`config.mk`:
```
export PLATFORM = asap7
export DESIGN_NAME = arb_mux_pipe
export DESIGN_NICKNAME = d
export VERILOG_FILES = /design/src/rtl/arb_mux_pkg.sv /design/src/rtl/rr_pick.sv /design/src/rtl/arb_mux_pipe.sv
export SDC_FILE = /design/constraint.sdc
export NUM_CORES = 1
export LEC_CHECK = 0
export BUFFER_PORTS_ARGS = -buffer_cell BUFx2_ASAP7_75t_R
export CORE_UTILIZATION = 40
export CORNER = TC
export CTS_CLUSTER_DIAMETER = 15
export CTS_CLUSTER_SIZE = 8
export DETAILED_ROUTE_END_ITERATION = 16
export PLACE_DENSITY = 0.85
export SETUP_SLACK_MARGIN = 40.0
export SYNTH_ARGS = -nofsm -noshare
export SYNTH_HDL_FRONTEND = slang
export SYNTH_SLANG_ARGS = --single-unit
```
`constraint.sdc`:
```
# times in ps, capacitances in fF
create_clock -name clk -period 201 [get_ports clk]
set_clock_uncertainty 5 [all_clocks]
set_input_delay 20.1 -clock clk [delete_from_list [all_inputs] [get_ports clk]]
set_output_delay 20.1 -clock clk [all_outputs]
set_load 0.5 [all_outputs]
```
`src/rtl/arb_mux_pkg.sv`:
```
`default_nettype none
// ============================================================================
// Module      : arb_mux_pkg
// Description : Shared constants and helpers for the arbitrated select stage
//               and other arbiters: mode encodings, a constant-foldable
//               ceil(log2) and an index-to-onehot decoder.
// Revision    : 1.0 - initial release
// ============================================================================
package arb_mux_pkg;

    localparam int MODE_SEL   = 0;   // external channel select
    localparam int MODE_RR    = 1;   // round-robin among valid channels
    localparam int ONEHOT_MAX = 16;  // widest channel count any arbiter uses

    // ceil(log2(n)); usable in parameter expressions.
    function automatic int clog2(input int n);
        int r;
        r = 0;
        for (int i = 0; i < 31; i++) begin
            if ((1 << i) < n) begin
                r = i + 1;
            end
        end
        return r;
    endfunction

    // Decode an index into a onehot vector; callers truncate to their width.
    function automatic logic [ONEHOT_MAX-1:0] idx_to_onehot(input logic [3:0] idx);
        return ONEHOT_MAX'(1) << idx;
    endfunction

endpackage
`default_nettype wire

```
`src/rtl/rr_pick.sv`:
```
`default_nettype none
// ============================================================================
// Module      : rr_pick
// Description : Combinational rotate-priority encoder. Returns the first
//               requesting index found when searching ptr, ptr+1, ...
//               with wrap-around modulo NCH.
// Ports       : req     in  NCH   request vector
//               ptr     in  SELW  highest-priority index (must be < NCH)
//               gnt_vld out 1     at least one request present
//               gnt_idx out SELW  granted index (0 when gnt_vld=0)
// Revision    : 1.0 - initial release
// ============================================================================
module rr_pick
    import arb_mux_pkg::*;
#(
    parameter  int NCH  = 4,
    localparam int SELW = clog2(NCH)
) (
    input  logic [NCH-1:0]  req,
    input  logic [SELW-1:0] ptr,
    output logic            gnt_vld,
    output logic [SELW-1:0] gnt_idx
);

    logic [2*NCH-1:0] w_req2;
    logic [NCH-1:0]   w_rot;
    int               w_sum;

    // Rotating the doubled vector right by ptr puts channel ptr at bit 0, so
    // the lowest set bit of w_rot is the distance from ptr to the winner.
    assign w_req2 = {req, req};
    assign w_rot  = NCH'(w_req2 >> ptr);

    always_comb begin
        gnt_vld = 1'b0;
        gnt_idx = '0;
        w_sum   = 0;
        // Scan from the far end so the nearest request is written last.
        for (int k = NCH - 1; k >= 0; k--) begin
            if (w_rot[k]) begin
                w_sum = int'(ptr) + k;
                if (w_sum >= NCH) begin
                    w_sum = w_sum - NCH;
                end
                gnt_vld = 1'b1;
                gnt_idx = SELW'(w_sum);
            end
        end
    end

endmodule
`default_nettype wire

```
`src/rtl/arb_mux_pipe.sv`:
```
`default_nettype none
// ============================================================================
// Module      : arb_mux_pipe
// Description : N-channel, DW-bit select stage with a single output register
//               and valid/ready handshakes on every input and on the output.
//               MODE=MODE_SEL picks the channel named by sel; MODE=MODE_RR
//               picks round-robin among valid channels.
// Ports       : clk       in  1       clock, rising edge
//               rst_n     in  1       async reset, active-low
//               in_valid  in  NCH     per-channel valid
//               in_data   in  NCH*DW  channel i at [i*DW +: DW]
//               in_ready  out NCH     per-channel ready (at most one high)
//               sel       in  SELW    channel select (MODE_SEL only)
//               out_valid out 1       output register holds a word
//               out_data  out DW      registered data
//               out_grant out SELW    source channel of the held word
//               out_ready in  1       consumer accepts the word
// Macro       : ARB_MUX_PIPE_SKID_EN - adds a skid register so in_ready is
//               driven from registered state only (no out_ready->in_ready
//               path). Undefined by default.
// Revision    : 1.0 - initial release
// ============================================================================
module arb_mux_pipe
    import arb_mux_pkg::*;
#(
    parameter  int DW   = 8,
    parameter  int NCH  = 4,
    parameter  int MODE = MODE_SEL,
    localparam int SELW = clog2(NCH)
) (
    input  logic              clk,
    input  logic              rst_n,
    input  logic [NCH-1:0]    in_valid,
    input  logic [NCH*DW-1:0] in_data,
    output logic [NCH-1:0]    in_ready,
    input  logic [SELW-1:0]   sel,
    output logic              out_valid,
    output logic [DW-1:0]     out_data,
    output logic [SELW-1:0]   out_grant,
    input  logic              out_ready
);

    logic            w_gnt_vld;
    logic [SELW-1:0] w_gnt_idx;
    logic [NCH-1:0]  w_gnt_oh;
    logic            w_gnt_in_valid;
    logic [DW-1:0]   w_gnt_in_data;
    logic            w_load_en;
    logic            w_accept_en;
    logic            w_xfer;

    logic            out_valid_q, out_valid_d;
    logic [DW-1:0]   out_data_q,  out_data_d;
    logic [SELW-1:0] out_grant_q, out_grant_d;

    // ------------------------------------------------------------------
    // Channel choice
    // ------------------------------------------------------------------
    generate
        if (MODE == MODE_RR) begin : g_rr
            logic [SELW-1:0] ptr_q, ptr_d;
            logic            w_unused_sel;

            assign w_unused_sel = ^sel;

            rr_pick #(.NCH(NCH)) u_rr_pick (
                .req     (in_valid),
                .ptr     (ptr_q),
                .gnt_vld (w_gnt_vld),
                .gnt_idx (w_gnt_idx)
            );

            // Pointer moves past the winner only on an actual input transfer.
            always_comb begin
                ptr_d = ptr_q;
                if (w_xfer) begin
                    ptr_d = (w_gnt_idx == SELW'(NCH - 1)) ? '0 : w_gnt_idx + SELW'(1);
                end
            end

            always_ff @(posedge clk or negedge rst_n) begin
                if (!rst_n) begin
                    ptr_q <= '0;
                end else begin
                    ptr_q <= ptr_d;
                end
            end
        end else begin : g_sel
            // Out-of-range selects (non-power-of-two NCH) grant nothing.
            assign w_gnt_vld = (int'(sel) < NCH);
            assign w_gnt_idx = sel;
        end
    endgenerate

    assign w_gnt_oh = NCH'(idx_to_onehot(4'(w_gnt_idx)));

    always_comb begin
        w_gnt_in_valid = 1'b0;
        w_gnt_in_data  = '0;
        for (int i = 0; i < NCH; i++) begin
            if (w_gnt_idx == SELW'(i)) begin
                w_gnt_in_valid = in_valid[i];
                w_gnt_in_data  = in_data[i*DW +: DW];
            end
        end
    end

    assign w_load_en = !out_valid_q || out_ready;
    assign w_xfer    = w_accept_en && w_gnt_vld && w_gnt_in_valid;
    // rst_n gates in_ready so producers never see a handshake during reset.
    assign in_ready  = (rst_n && w_accept_en && w_gnt_vld) ? w_gnt_oh : '0;

`ifdef ARB_MUX_PIPE_SKID_EN
    // ------------------------------------------------------------------
    // Skid variant: inputs are accepted whenever the skid slot is empty.
    // A word arriving while the output is full and stalled parks in skid;
    // the output always drains skid before taking a fresh input word.
    // ------------------------------------------------------------------
    logic            skid_valid_q, skid_valid_d;
    logic [DW-1:0]   skid_data_q,  skid_data_d;
    logic [SELW-1:0] skid_grant_q, skid_grant_d;

    assign w_accept_en = !skid_valid_q;

    always_comb begin
        out_valid_d  = out_valid_q;
        out_data_d   = out_data_q;
        out_grant_d  = out_grant_q;
        skid_valid_d = skid_valid_q;
        skid_data_d  = skid_data_q;
        skid_grant_d = skid_grant_q;
        if (w_load_en) begin
            if (skid_valid_q) begin
                out_valid_d  = 1'b1;
                out_data_d   = skid_data_q;
                out_grant_d  = skid_grant_q;
                skid_valid_d = 1'b0;
            end else begin
                out_valid_d = w_xfer;
                if (w_xfer) begin
                    out_data_d  = w_gnt_in_data;
                    out_grant_d = w_gnt_idx;
                end
            end
        end else if (w_xfer) begin
            skid_valid_d = 1'b1;
            skid_data_d  = w_gnt_in_data;
            skid_grant_d = w_gnt_idx;
        end
    end

    always_ff @(posedge clk or negedge rst_n) begin
        if (!rst_n) begin
            skid_valid_q <= 1'b0;
            skid_data_q  <= '0;
            skid_grant_q <= '0;
        end else begin
            skid_valid_q <= skid_valid_d;
            skid_data_q  <= skid_data_d;
            skid_grant_q <= skid_grant_d;
        end
    end
`else
    assign w_accept_en = w_load_en;

    always_comb begin
        out_valid_d = out_valid_q;
        out_data_d  = out_data_q;
        out_grant_d = out_grant_q;
        if (w_load_en) begin
            out_valid_d = w_xfer;
            if (w_xfer) begin
                out_data_d  = w_gnt_in_data;
                out_grant_d = w_gnt_idx;
            end
        end
    end
`endif

    always_ff @(posedge clk or negedge rst_n) begin
        if (!rst_n) begin
            out_valid_q <= 1'b0;
            out_data_q  <= '0;
            out_grant_q <= '0;
        end else begin
            out_valid_q <= out_valid_d;
            out_data_q  <= out_data_d;
            out_grant_q <= out_grant_d;
        end
    end

    assign out_valid = out_valid_q;
    assign out_data  = out_data_q;
    assign out_grant = out_grant_q;

endmodule
`default_nettype wire
```
==> results of run 1 <==
==> timing repair <==
item	in CTS	in global routing
setup endpoints to repair	17	21
resized for setup	7	4
hold buffers	2	0
pin swaps	2	0
hold endpoints to repair	11	0
gates cloned	2	0
setup buffers	5	1
==> final timing paths <==
| kind | endpoint | slack, ps | cells past startpoint | from |
|---|---|---|---|---|
| worst max register to register | out_data[3]$_DFFE_PN0P_ | -17 | 6 | out_valid$_DFFE_PN0P_ |
| worst min register to register | out_grant[0]$_DFFE_PN0P_ | 64 | 2 | out_grant[0]$_DFFE_PN0P_ |
| max in group asynchronous | out_data[6]$_DFFE_PN0P_ | 161 | 3 | rst_n |
| worst min-delay path | out_valid$_DFFE_PN0P_ | 5 | 3 | out_ready |
| worst max-delay path | in_ready[2] | -17 | 4 | out_valid$_DFFE_PN0P_ |
| min in group asynchronous | out_data[4]$_DFFE_PN0P_ | 11 | 3 | rst_n |
==> state kept, by name, indices dropped and copies added, names as in the netlist <==
register and count:
out_data 8, out_grant 2, out_valid 1
==> kinds of logic (layout without fill, tap and decap cells) <==
family / after synthesis / in the layout / share of synthesized area (%)
flops: 11 / 11 / 29.7
other cells: 1 / 11 / 0.312
simple gates: 31 / 31 / 19.7
compound gates: 40 / 42 / 33.2
buf+inv: 39 / 104 / 17.0
==> report_power, final <==
group	internal [W]	total (W)	leakage (nW)	switching, W
clock	0.0000201	0.0000412	0.273	0.0000211
sequential	0.0000747	0.0000792	1.90	0.00000443
combinational	0.0000761	0.000128	13.0	0.0000521
==> worst max-delay path: stages (launching register included) <==
cell                     delay [ps]
DFFASRHQNx1_ASAP7_75t_R          61
OR2x2_ASAP7_75t_R                26
BUFx6f_ASAP7_75t_R               18
AND4x1_ASAP7_75t_R               30
BUFx3_ASAP7_75t_R                18
==> cells in the mapped netlist (all sizes together) <==
master	n	area [um^2]
AND2	1	0.0875
AND4	4	0.408
AO21	10	1.02
AO211	1	0.233
AOI21	1	0.117
BUF	8	1.01
DFFASRHQN	11	4.17
INV	31	1.39
NAND2	17	1.49
NOR2	8	0.700
OA211	25	2.92
OAI21	2	0.233
OAI22	1	0.146
OR2	1	0.0875
TIEHI	1	0.0437
==> metrics by stage <==
stage	cell area, um^2	setup TNS [ps]	instances	hold WS [ps]
4_1_cts	20.8	-175	240	4.85
3_5_place_dp	19.4	-126	227	22.5
2_1_floorplan	14.5	-3.88	132	-6.06
6_report	20.9	-221	241	5.47
3_3_place_gp	19.4	-99.4	227	21.9
5_1_grt	20.9	-299	241	3.35
==> layer usage <==
metal  vias to the layer above  wire, um  share of wire (%)  track usage (%)
M1                         548         -                  -                -
M2                         649       115                 35             14.2
M3                         100       136                 41             12.0
M4                          25        55                 17             5.03
M5                           0        22                6.7             2.71
M6                           0         0                  0                0
M7                           -         0                  0                0
==> area by class of cell <==
cell class	count	area share, %
clock buffers	4	1.39
inverters	31	6.69
repair buffers	69	26.3
tie cells	11	2.30
well taps	42	5.85
multi-input cells	73	37.5
flip-flops and latches	11	19.9
==> metrics, run 1 <==
number of routed nets with antenna violations=0; Overall Power=between 0.0002 and 0.00025 W; syn_area_per_cell=about 0.12 um^2; multi-input gate area in the final layout=7.84 um^2; count of mapped cells out of synthesis=122; setup repair after global routing missed its margin=yes; number of setup violations in the final report=15; number of antenna diodes=0; routability-driven placement congestion ratio=0.504; measured slew at the worst slew-check pin=48.9 ps; count of maximum capacitance violations=0; Critical Setup Path Class=reg2out; worst slack, placed=-13.2 ps; commonest cells after routing, fill and taps aside=52 x BUFx2_ASAP7_75t_R, 29 x INVx1_ASAP7_75t_R, 25 x OA211x2_ASAP7_75t_R; clock-pin slew reported for the worst setup and hold paths after clock tree synthesis=between 20 and 25 ps; Root Buffer=BUFx2_ASAP7_75t_R; area enclosed by the die boundary=62.8 um^2; CP endpoint kind=primary output; most common library cell in the layout ignoring fill and taps=BUFx2_ASAP7_75t_R; floorplan die height=7.92 um; nature of the critical path startpoint=flop; Area growth, synth to finish=49.0%; area of the core region=around 33 um^2; CTS H-Tree Depth=1; die extent in x=around 7.9 um; CP Data Arrival Time=between 150 and 200 ps; Synth cell types=19; yosys warns=1; Synth Register Bits=11; post-route setup slack=-17.1 ps; Tcrit/Tclk final=109%; number of endpoints with negative hold slack in the final report=0; max-slew violation count=0; clock latency at the later pin of the worst-skew pair=about 39 ps; required time reported for the critical path endpoint=~180 ps; maximum fanout along the worst path=4; number of violations reported at the end of detailed-routing iteration 0=37; share of final-layout standard cells stronger than drive strength 1=57.8%; area used by sequential logic in the layout=between 4 and 5 um^2; Leak Pwr=15.2 nW; Std-Cell Rows=21; minimum clock period after layout=218 ps; # IOs=between 50 and 60; leftover overflow at the end of global routing=0; final cell utilization of the core=a little over three fifths; number of sinks on the clock net=11; total of fill cells in the finished design=175; worst hold-check path type=in2reg; detailed placement HPWL=about 260 um; effective utilization at floorplan=42.1%; DRC violations left=0; post-synthesis sequential area ratio=~30%; total power density per cell area=11900 mW/mm^2; number of iterations in the first detailed-routing pass=2; layout net count=241; TritonCTS clock tree=done; count of port buffers added during placement=55; failing checks=setup timing; global-route wire length before repair=approximately 540 um; number of global-route vias before repair=1244; routed vias=1322; worst slew margin relative to its limit=84.7%; worst-case clock buffer depth=2; result of the run=finished, violations left; cell area after synthesis=between 10 and 15 um^2; maximum number of pins on one net before global-route repair=33; Peak VDD IR=between 8 and 9 mV; overall routing resource usage=6.84%; vias per cell=5.49; number of clock buffers inserted by TritonCTS=3; maximum clock frequency=4590 MHz; total wire length=330 um; average wire per cell in the routed design=around 1.4 um
(Power assumes the default switching activity.)
==> run 2, diff against run 1 <==
Settings changed: TNS_END_PERCENT from default to 1.
==> metrics, run 2 (synthesis gave the netlist of run 1 again) <==
share of final-layout standard cells stronger than drive strength 1=a little under three fifths; NetSw=0.0000763 W; Layout Cells excl Fill=238; worst-case clock buffer depth=2; CP endpoint kind=primary output; setup repair after global routing missed its margin=yes; number of flip-flops in the largest register=8; Peak VDD IR=7.75 mV; area used by sequential logic in the layout=4.17 um^2; total of fill cells in the finished design=183; number of placed instances with taps included=roughly 230; highest routing layer actually used=M5; required time reported for the critical path endpoint=176 ps; count of port buffers added during placement=55; routed vias=~1300; proportion of power drawn by flip-flops and latches=32.2%; area of the core region=33.4 um^2; crit-path max cell delay=60 ps; CTS H-Tree Depth=1; effective utilization at floorplan=42.1%; total wire length=a little over 300 um; floorplan die height=approximately 7.9 um; kind of cell adding the most delay to the critical path=flip-flops; number of violations reported at the end of detailed-routing iteration 0=17; worst hold-check path type=in2reg; number of setup violations in the final report=15; multi-input gate area in the final layout=7.61 um^2; minimum clock period after layout=219 ps; M4 wire len=~58 um; average wire per cell in the routed design=1.30 um; share of total power in combinational logic=50.8%; total routed wire length on the M2 layer=99 um; portion of total power attributed to the clock network=17.0%; maximum number of pins on one net before global-route repair=33; worst slew margin relative to its limit=84.6%; Sum Neg Setup Slack=-186 ps; most common library cell in the layout ignoring fill and taps=BUFx2_ASAP7_75t_R; switching share of total power=30.9%; post-route setup slack=-17.7 ps; cells along the critical path=OR2x2 -> BUFx6f -> AND4x1 -> BUFx3; Area growth, synth to finish=47.3%; maximum clock frequency=~4600 MHz; number of routed nets with antenna violations=0; number of global-route vias before repair=~1200; Root Buffer=BUFx2_ASAP7_75t_R; CP max-delay cell=DFFASRHQNx1_ASAP7_75t_R; Leak Pwr=~15 nW; die extent in x=7.92 um; CP Data Arrival Time=194 ps; vias per cell=5.40; max-slew violation count=0; CP bufs+invs=2; commonest cells after routing, fill and taps aside=47 x BUFx2_ASAP7_75t_R, 30 x INVx1_ASAP7_75t_R, 25 x OA211x2_ASAP7_75t_R; number of endpoints with negative hold slack in the final report=0; failing checks=setup timing; overall routing resource usage=under 10%; routability-driven placement congestion ratio=0.513; result of the run=finished, violations left; Std-Cell Rows=21; M3 routed wirelength=128 um; clock-pin slew reported for the worst setup and hold paths after clock tree synthesis=20 ps; number of iterations in the first detailed-routing pass=2; total power density per cell area=between 10000 and 15000 mW/mm^2; measured slew at the worst slew-check pin=49.3 ps; nature of the critical path startpoint=flop; count of maximum capacitance violations=0; DRC violations left=0; TritonCTS clock tree=done; layout net count=between 200 and 250; area enclosed by the die boundary=62.8 um^2; number of antenna diodes=0; leftover overflow at the end of global routing=0; global-route wire length before repair=501 um; number of sinks on the clock net=11; clock latency at the later pin of the worst-skew pair=40 ps; maximum fanout along the worst path=4; # IOs=56; number of clock buffers inserted by TritonCTS=3; detailed placement HPWL=262 um; P_int=0.000171 W; Tcrit/Tclk final=109%; Critical Setup Path Class=reg2out
run 2: metal layers:
layer | global-route usage [%] | vias to the layer above
M7 | 0 | -
M1 | - | 539
M4 | 5.51 | 22
M2 | 11.8 | 623
M5 | 3.21 | 0
M3 | 11.5 | 101
M6 | 0 | 0
run 2: worst paths after layout:
path	startpoint	to	slack, ps	cells past startpoint
max in group asynchronous	rst_n	out_valid$_DFFE_PN0P_	163	3
hold / removal	out_ready	out_valid$_DFFE_PN0P_	4	3
min in group asynchronous	rst_n	out_data[1]$_DFFE_PN0P_	9	3
setup reg to reg	out_valid$_DFFE_PN0P_	out_data[2]$_DFFE_PN0P_	-13	6
hold reg to reg	out_grant[0]$_DFFE_PN0P_	out_grant[0]$_DFFE_PN0P_	51	1
setup / recovery	out_valid$_DFFE_PN0P_	in_ready[1]	-18	4
run 2: through the flow:
stage	hold slack, ps	util (%)	setup WS, ps	total power (W)	area [um^2]
floorplan	-6.06	-	-3.88	0.000157	14.5
global placement	22.0	58.8	-8.01	0.000195	19.6
detailed placement	22.7	58.8	-12.5	0.000196	19.6
CTS	3.58	61.6	-17.5	0.000243	20.6
global route	2.10	62.0	-24.0	0.000257	20.7
finish	3.77	62.0	-17.7	0.000247	20.7
run 2: layout make-up:
class	count	area share (%)
clock buffers	4	1.41
flip-flops and latches	11	20.2
well taps	42	5.92
tie cells	11	2.33
inverters	31	6.69
multi-input cells	72	36.8
repair buffers	67	26.7
run 2: tightest hold or removal path, delay by kind of cell:
kind | cells | cell delay (ps)
AO/OA/AOI/OAI | 1 | 22
buffers and inverters | 2 | 23
run 2: power by group through the flow:
stage	Combinational (W)	Clock, W	Sequential [W]
6_report	0.000125	0.0000419	0.0000795
5_1_grt	0.000132	0.0000452	0.0000803
4_1_cts	0.000121	0.0000421	0.0000797
3_5_place_dp	0.000115	0	0.0000817
3_3_place_gp	0.000114	0	0.0000814
2_1_floorplan	0.0000758	0	0.0000811
run 2: timing repair:
item                       in CTS  in global routing
setup endpoints to repair      17                 26
gates cloned                    1                  0
hold buffers                    2                  0
setup buffers                   2                  0
gates resized for setup         8                  9
pin swaps                       6                  7
hold endpoints to repair       11                  0
==> run 3, diff against run 2 <==
Settings changed: HOLD_SLACK_MARGIN from default to 8.0.
==> metrics, run 3 (synthesis gave the netlist of run 1 again) <==
result of the run=finished, violations left; failing checks=setup timing; Root Buffer=BUFx2_ASAP7_75t_R; post-route setup slack=-19.7 ps; minimum clock period after layout=221 ps; multi-input gate area in the final layout=approximately 7.6 um^2; commonest cells after routing, fill and taps aside=48 x BUFx2_ASAP7_75t_R, 30 x INVx1_ASAP7_75t_R, 25 x OA211x2_ASAP7_75t_R; Leak Pwr=15.3 nW; R2R Setup Slk=-14 ps; clock latency at the later pin of the worst-skew pair=40 ps; share of final-layout standard cells stronger than drive strength 1=56.9%; vias per cell=5.38; number of clock buffers inserted by TritonCTS=3; maximum fanout along the worst path=4; Peak VDD IR=approximately 7.8 mV; number of iterations in the first detailed-routing pass=2; maximum clock frequency=4530 MHz; total of fill cells in the finished design=184; Layout Cells excl Fill=239; CP endpoint kind=primary output; number of violations reported at the end of detailed-routing iteration 0=14; floorplan die height=7.92 um; setup repair after global routing missed its margin=yes; Worst Hold Slack=9.94 ps; routed vias=around 1300; die extent in x=7.92 um; TritonCTS clock tree=done; overall routing resource usage=6.55%; number of sinks on the clock net=11; worst slew margin relative to its limit=84.3%; Tcrit/Tclk final=110%; number of routed nets with antenna violations=0; DRC violations left=0; number of placed instances with taps included=229; Area growth, synth to finish=47.9%; area used by sequential logic in the layout=about 4.2 um^2; worst hold-check path type=in2async; Overall Power=0.000247 W; maximum number of pins on one net before global-route repair=33; number of antenna diodes=0; clock-pin slew reported for the worst setup and hold paths after clock tree synthesis=20 ps; worst r2r src=out_valid$_DFFE_PN0P_; nature of the critical path startpoint=flop; CTS H-Tree Depth=1; global-route wire length before repair=510 um; detailed placement HPWL=262 um; total power density per cell area=11900 mW/mm^2; count of port buffers added during placement=55; end of the worst register-to-register path=out_data[2]$_DFFE_PN0P_; area enclosed by the die boundary=62.8 um^2; average wire per cell in the routed design=1.32 um; area of the core region=around 33 um^2; CP Data Arrival Time=196 ps; number of global-route vias before repair=1233; R2R depth=6; number of endpoints with negative hold slack in the final report=0; worst slack, placed=-12.5 ps; max-slew violation count=0; # IOs=56; number of flip-flops in the largest register=8; number of setup violations in the final report=15; effective utilization at floorplan=42.1%; layout net count=about 240; Critical Setup Path Class=reg2out; leftover overflow at the end of global routing=0; routability-driven placement congestion ratio=around 0.51; total wire length=315 um; Std-Cell Rows=21; worst-case clock buffer depth=2; required time reported for the critical path endpoint=between 150 and 200 ps; final cell utilization of the core=62.2%; measured slew at the worst slew-check pin=50.3 ps; count of maximum capacitance violations=0; most common library cell in the layout ignoring fill and taps=BUFx2_ASAP7_75t_R
[run 3: changes by cell type in the layout (fill, tap and decap cells not counted), sizes merged]
cell,delta
BUF,+1
[run 3: critical path: stages (launching register included)]
cell and delay [ps]:
DFFASRHQNx1_ASAP7_75t_R 61, OR2x2_ASAP7_75t_R 26, BUFx6f_ASAP7_75t_R 18, AND4x1_ASAP7_75t_R 32
BUFx3_ASAP7_75t_R 18
[run 3: metrics by stage]
step	instance area, um^2	TNS [ps]
after floorplan	14.5	-3.88
after global placement	19.6	-65.8
after detailed placement	19.6	-116
after CTS	20.6	-188
after global routing	20.8	-293
final	20.8	-198
[run 3: cell type report]
class / instances / share of cell area [%]
multi-input cells: 72 / 36.7
repair buffers: 68 / 27.0
flip-flops and latches: 11 / 20.1
inverters: 31 / 6.67
well taps: 42 / 5.90
tie cells: 11 / 2.32
clock buffers: 4 / 1.40
[run 3: where the power goes]
part | switching [W] | leakage (nW) | internal, W
combinational | 0.0000499 | 13.1 | 0.0000759
sequential | 0.00000478 | 1.90 | 0.0000747
clock | 0.0000218 | 0.273 | 0.0000201
total | 0.0000765 | 15.3 | 0.000171
[run 3: what timing repair did]
item,4_1_cts,5_1_grt
setup endpoints to repair,17,26
hold buffers,3,0
gates cloned,1,0
resized for setup,8,9
hold endpoints to repair,12,0
setup buffers,2,0
pin swaps,6,1
[run 3: how the worst max path moves through the flow]
stage,depth (start not counted),from,endpoint,slack [ps]
after floorplan,5,out_valid$_DFFE_PN0P_,out_grant[0]$_DFFE_PN0P_,-4
after global placement,4,out_valid$_DFFE_PN0P_,out_grant[0]$_DFFE_PN0P_,-8
after detailed placement,4,out_valid$_DFFE_PN0P_,out_grant[0]$_DFFE_PN0P_,-12
after CTS,4,out_valid$_DFFE_PN0P_,in_ready[1],-18
after global routing,4,out_valid$_DFFE_PN0P_,in_ready[1],-27
final,4,out_valid$_DFFE_PN0P_,in_ready[1],-20
[run 3: metal layers]
layer  global-route usage (%)  routed length (um)  vias up
M5                       3.21                  23        0
M4                       5.51                  56       22
M7                          0                   0        -
M6                          0                   0        0
M2                       12.1                 103      627
M3                       11.8                 131       97
M1                          -                   -      541
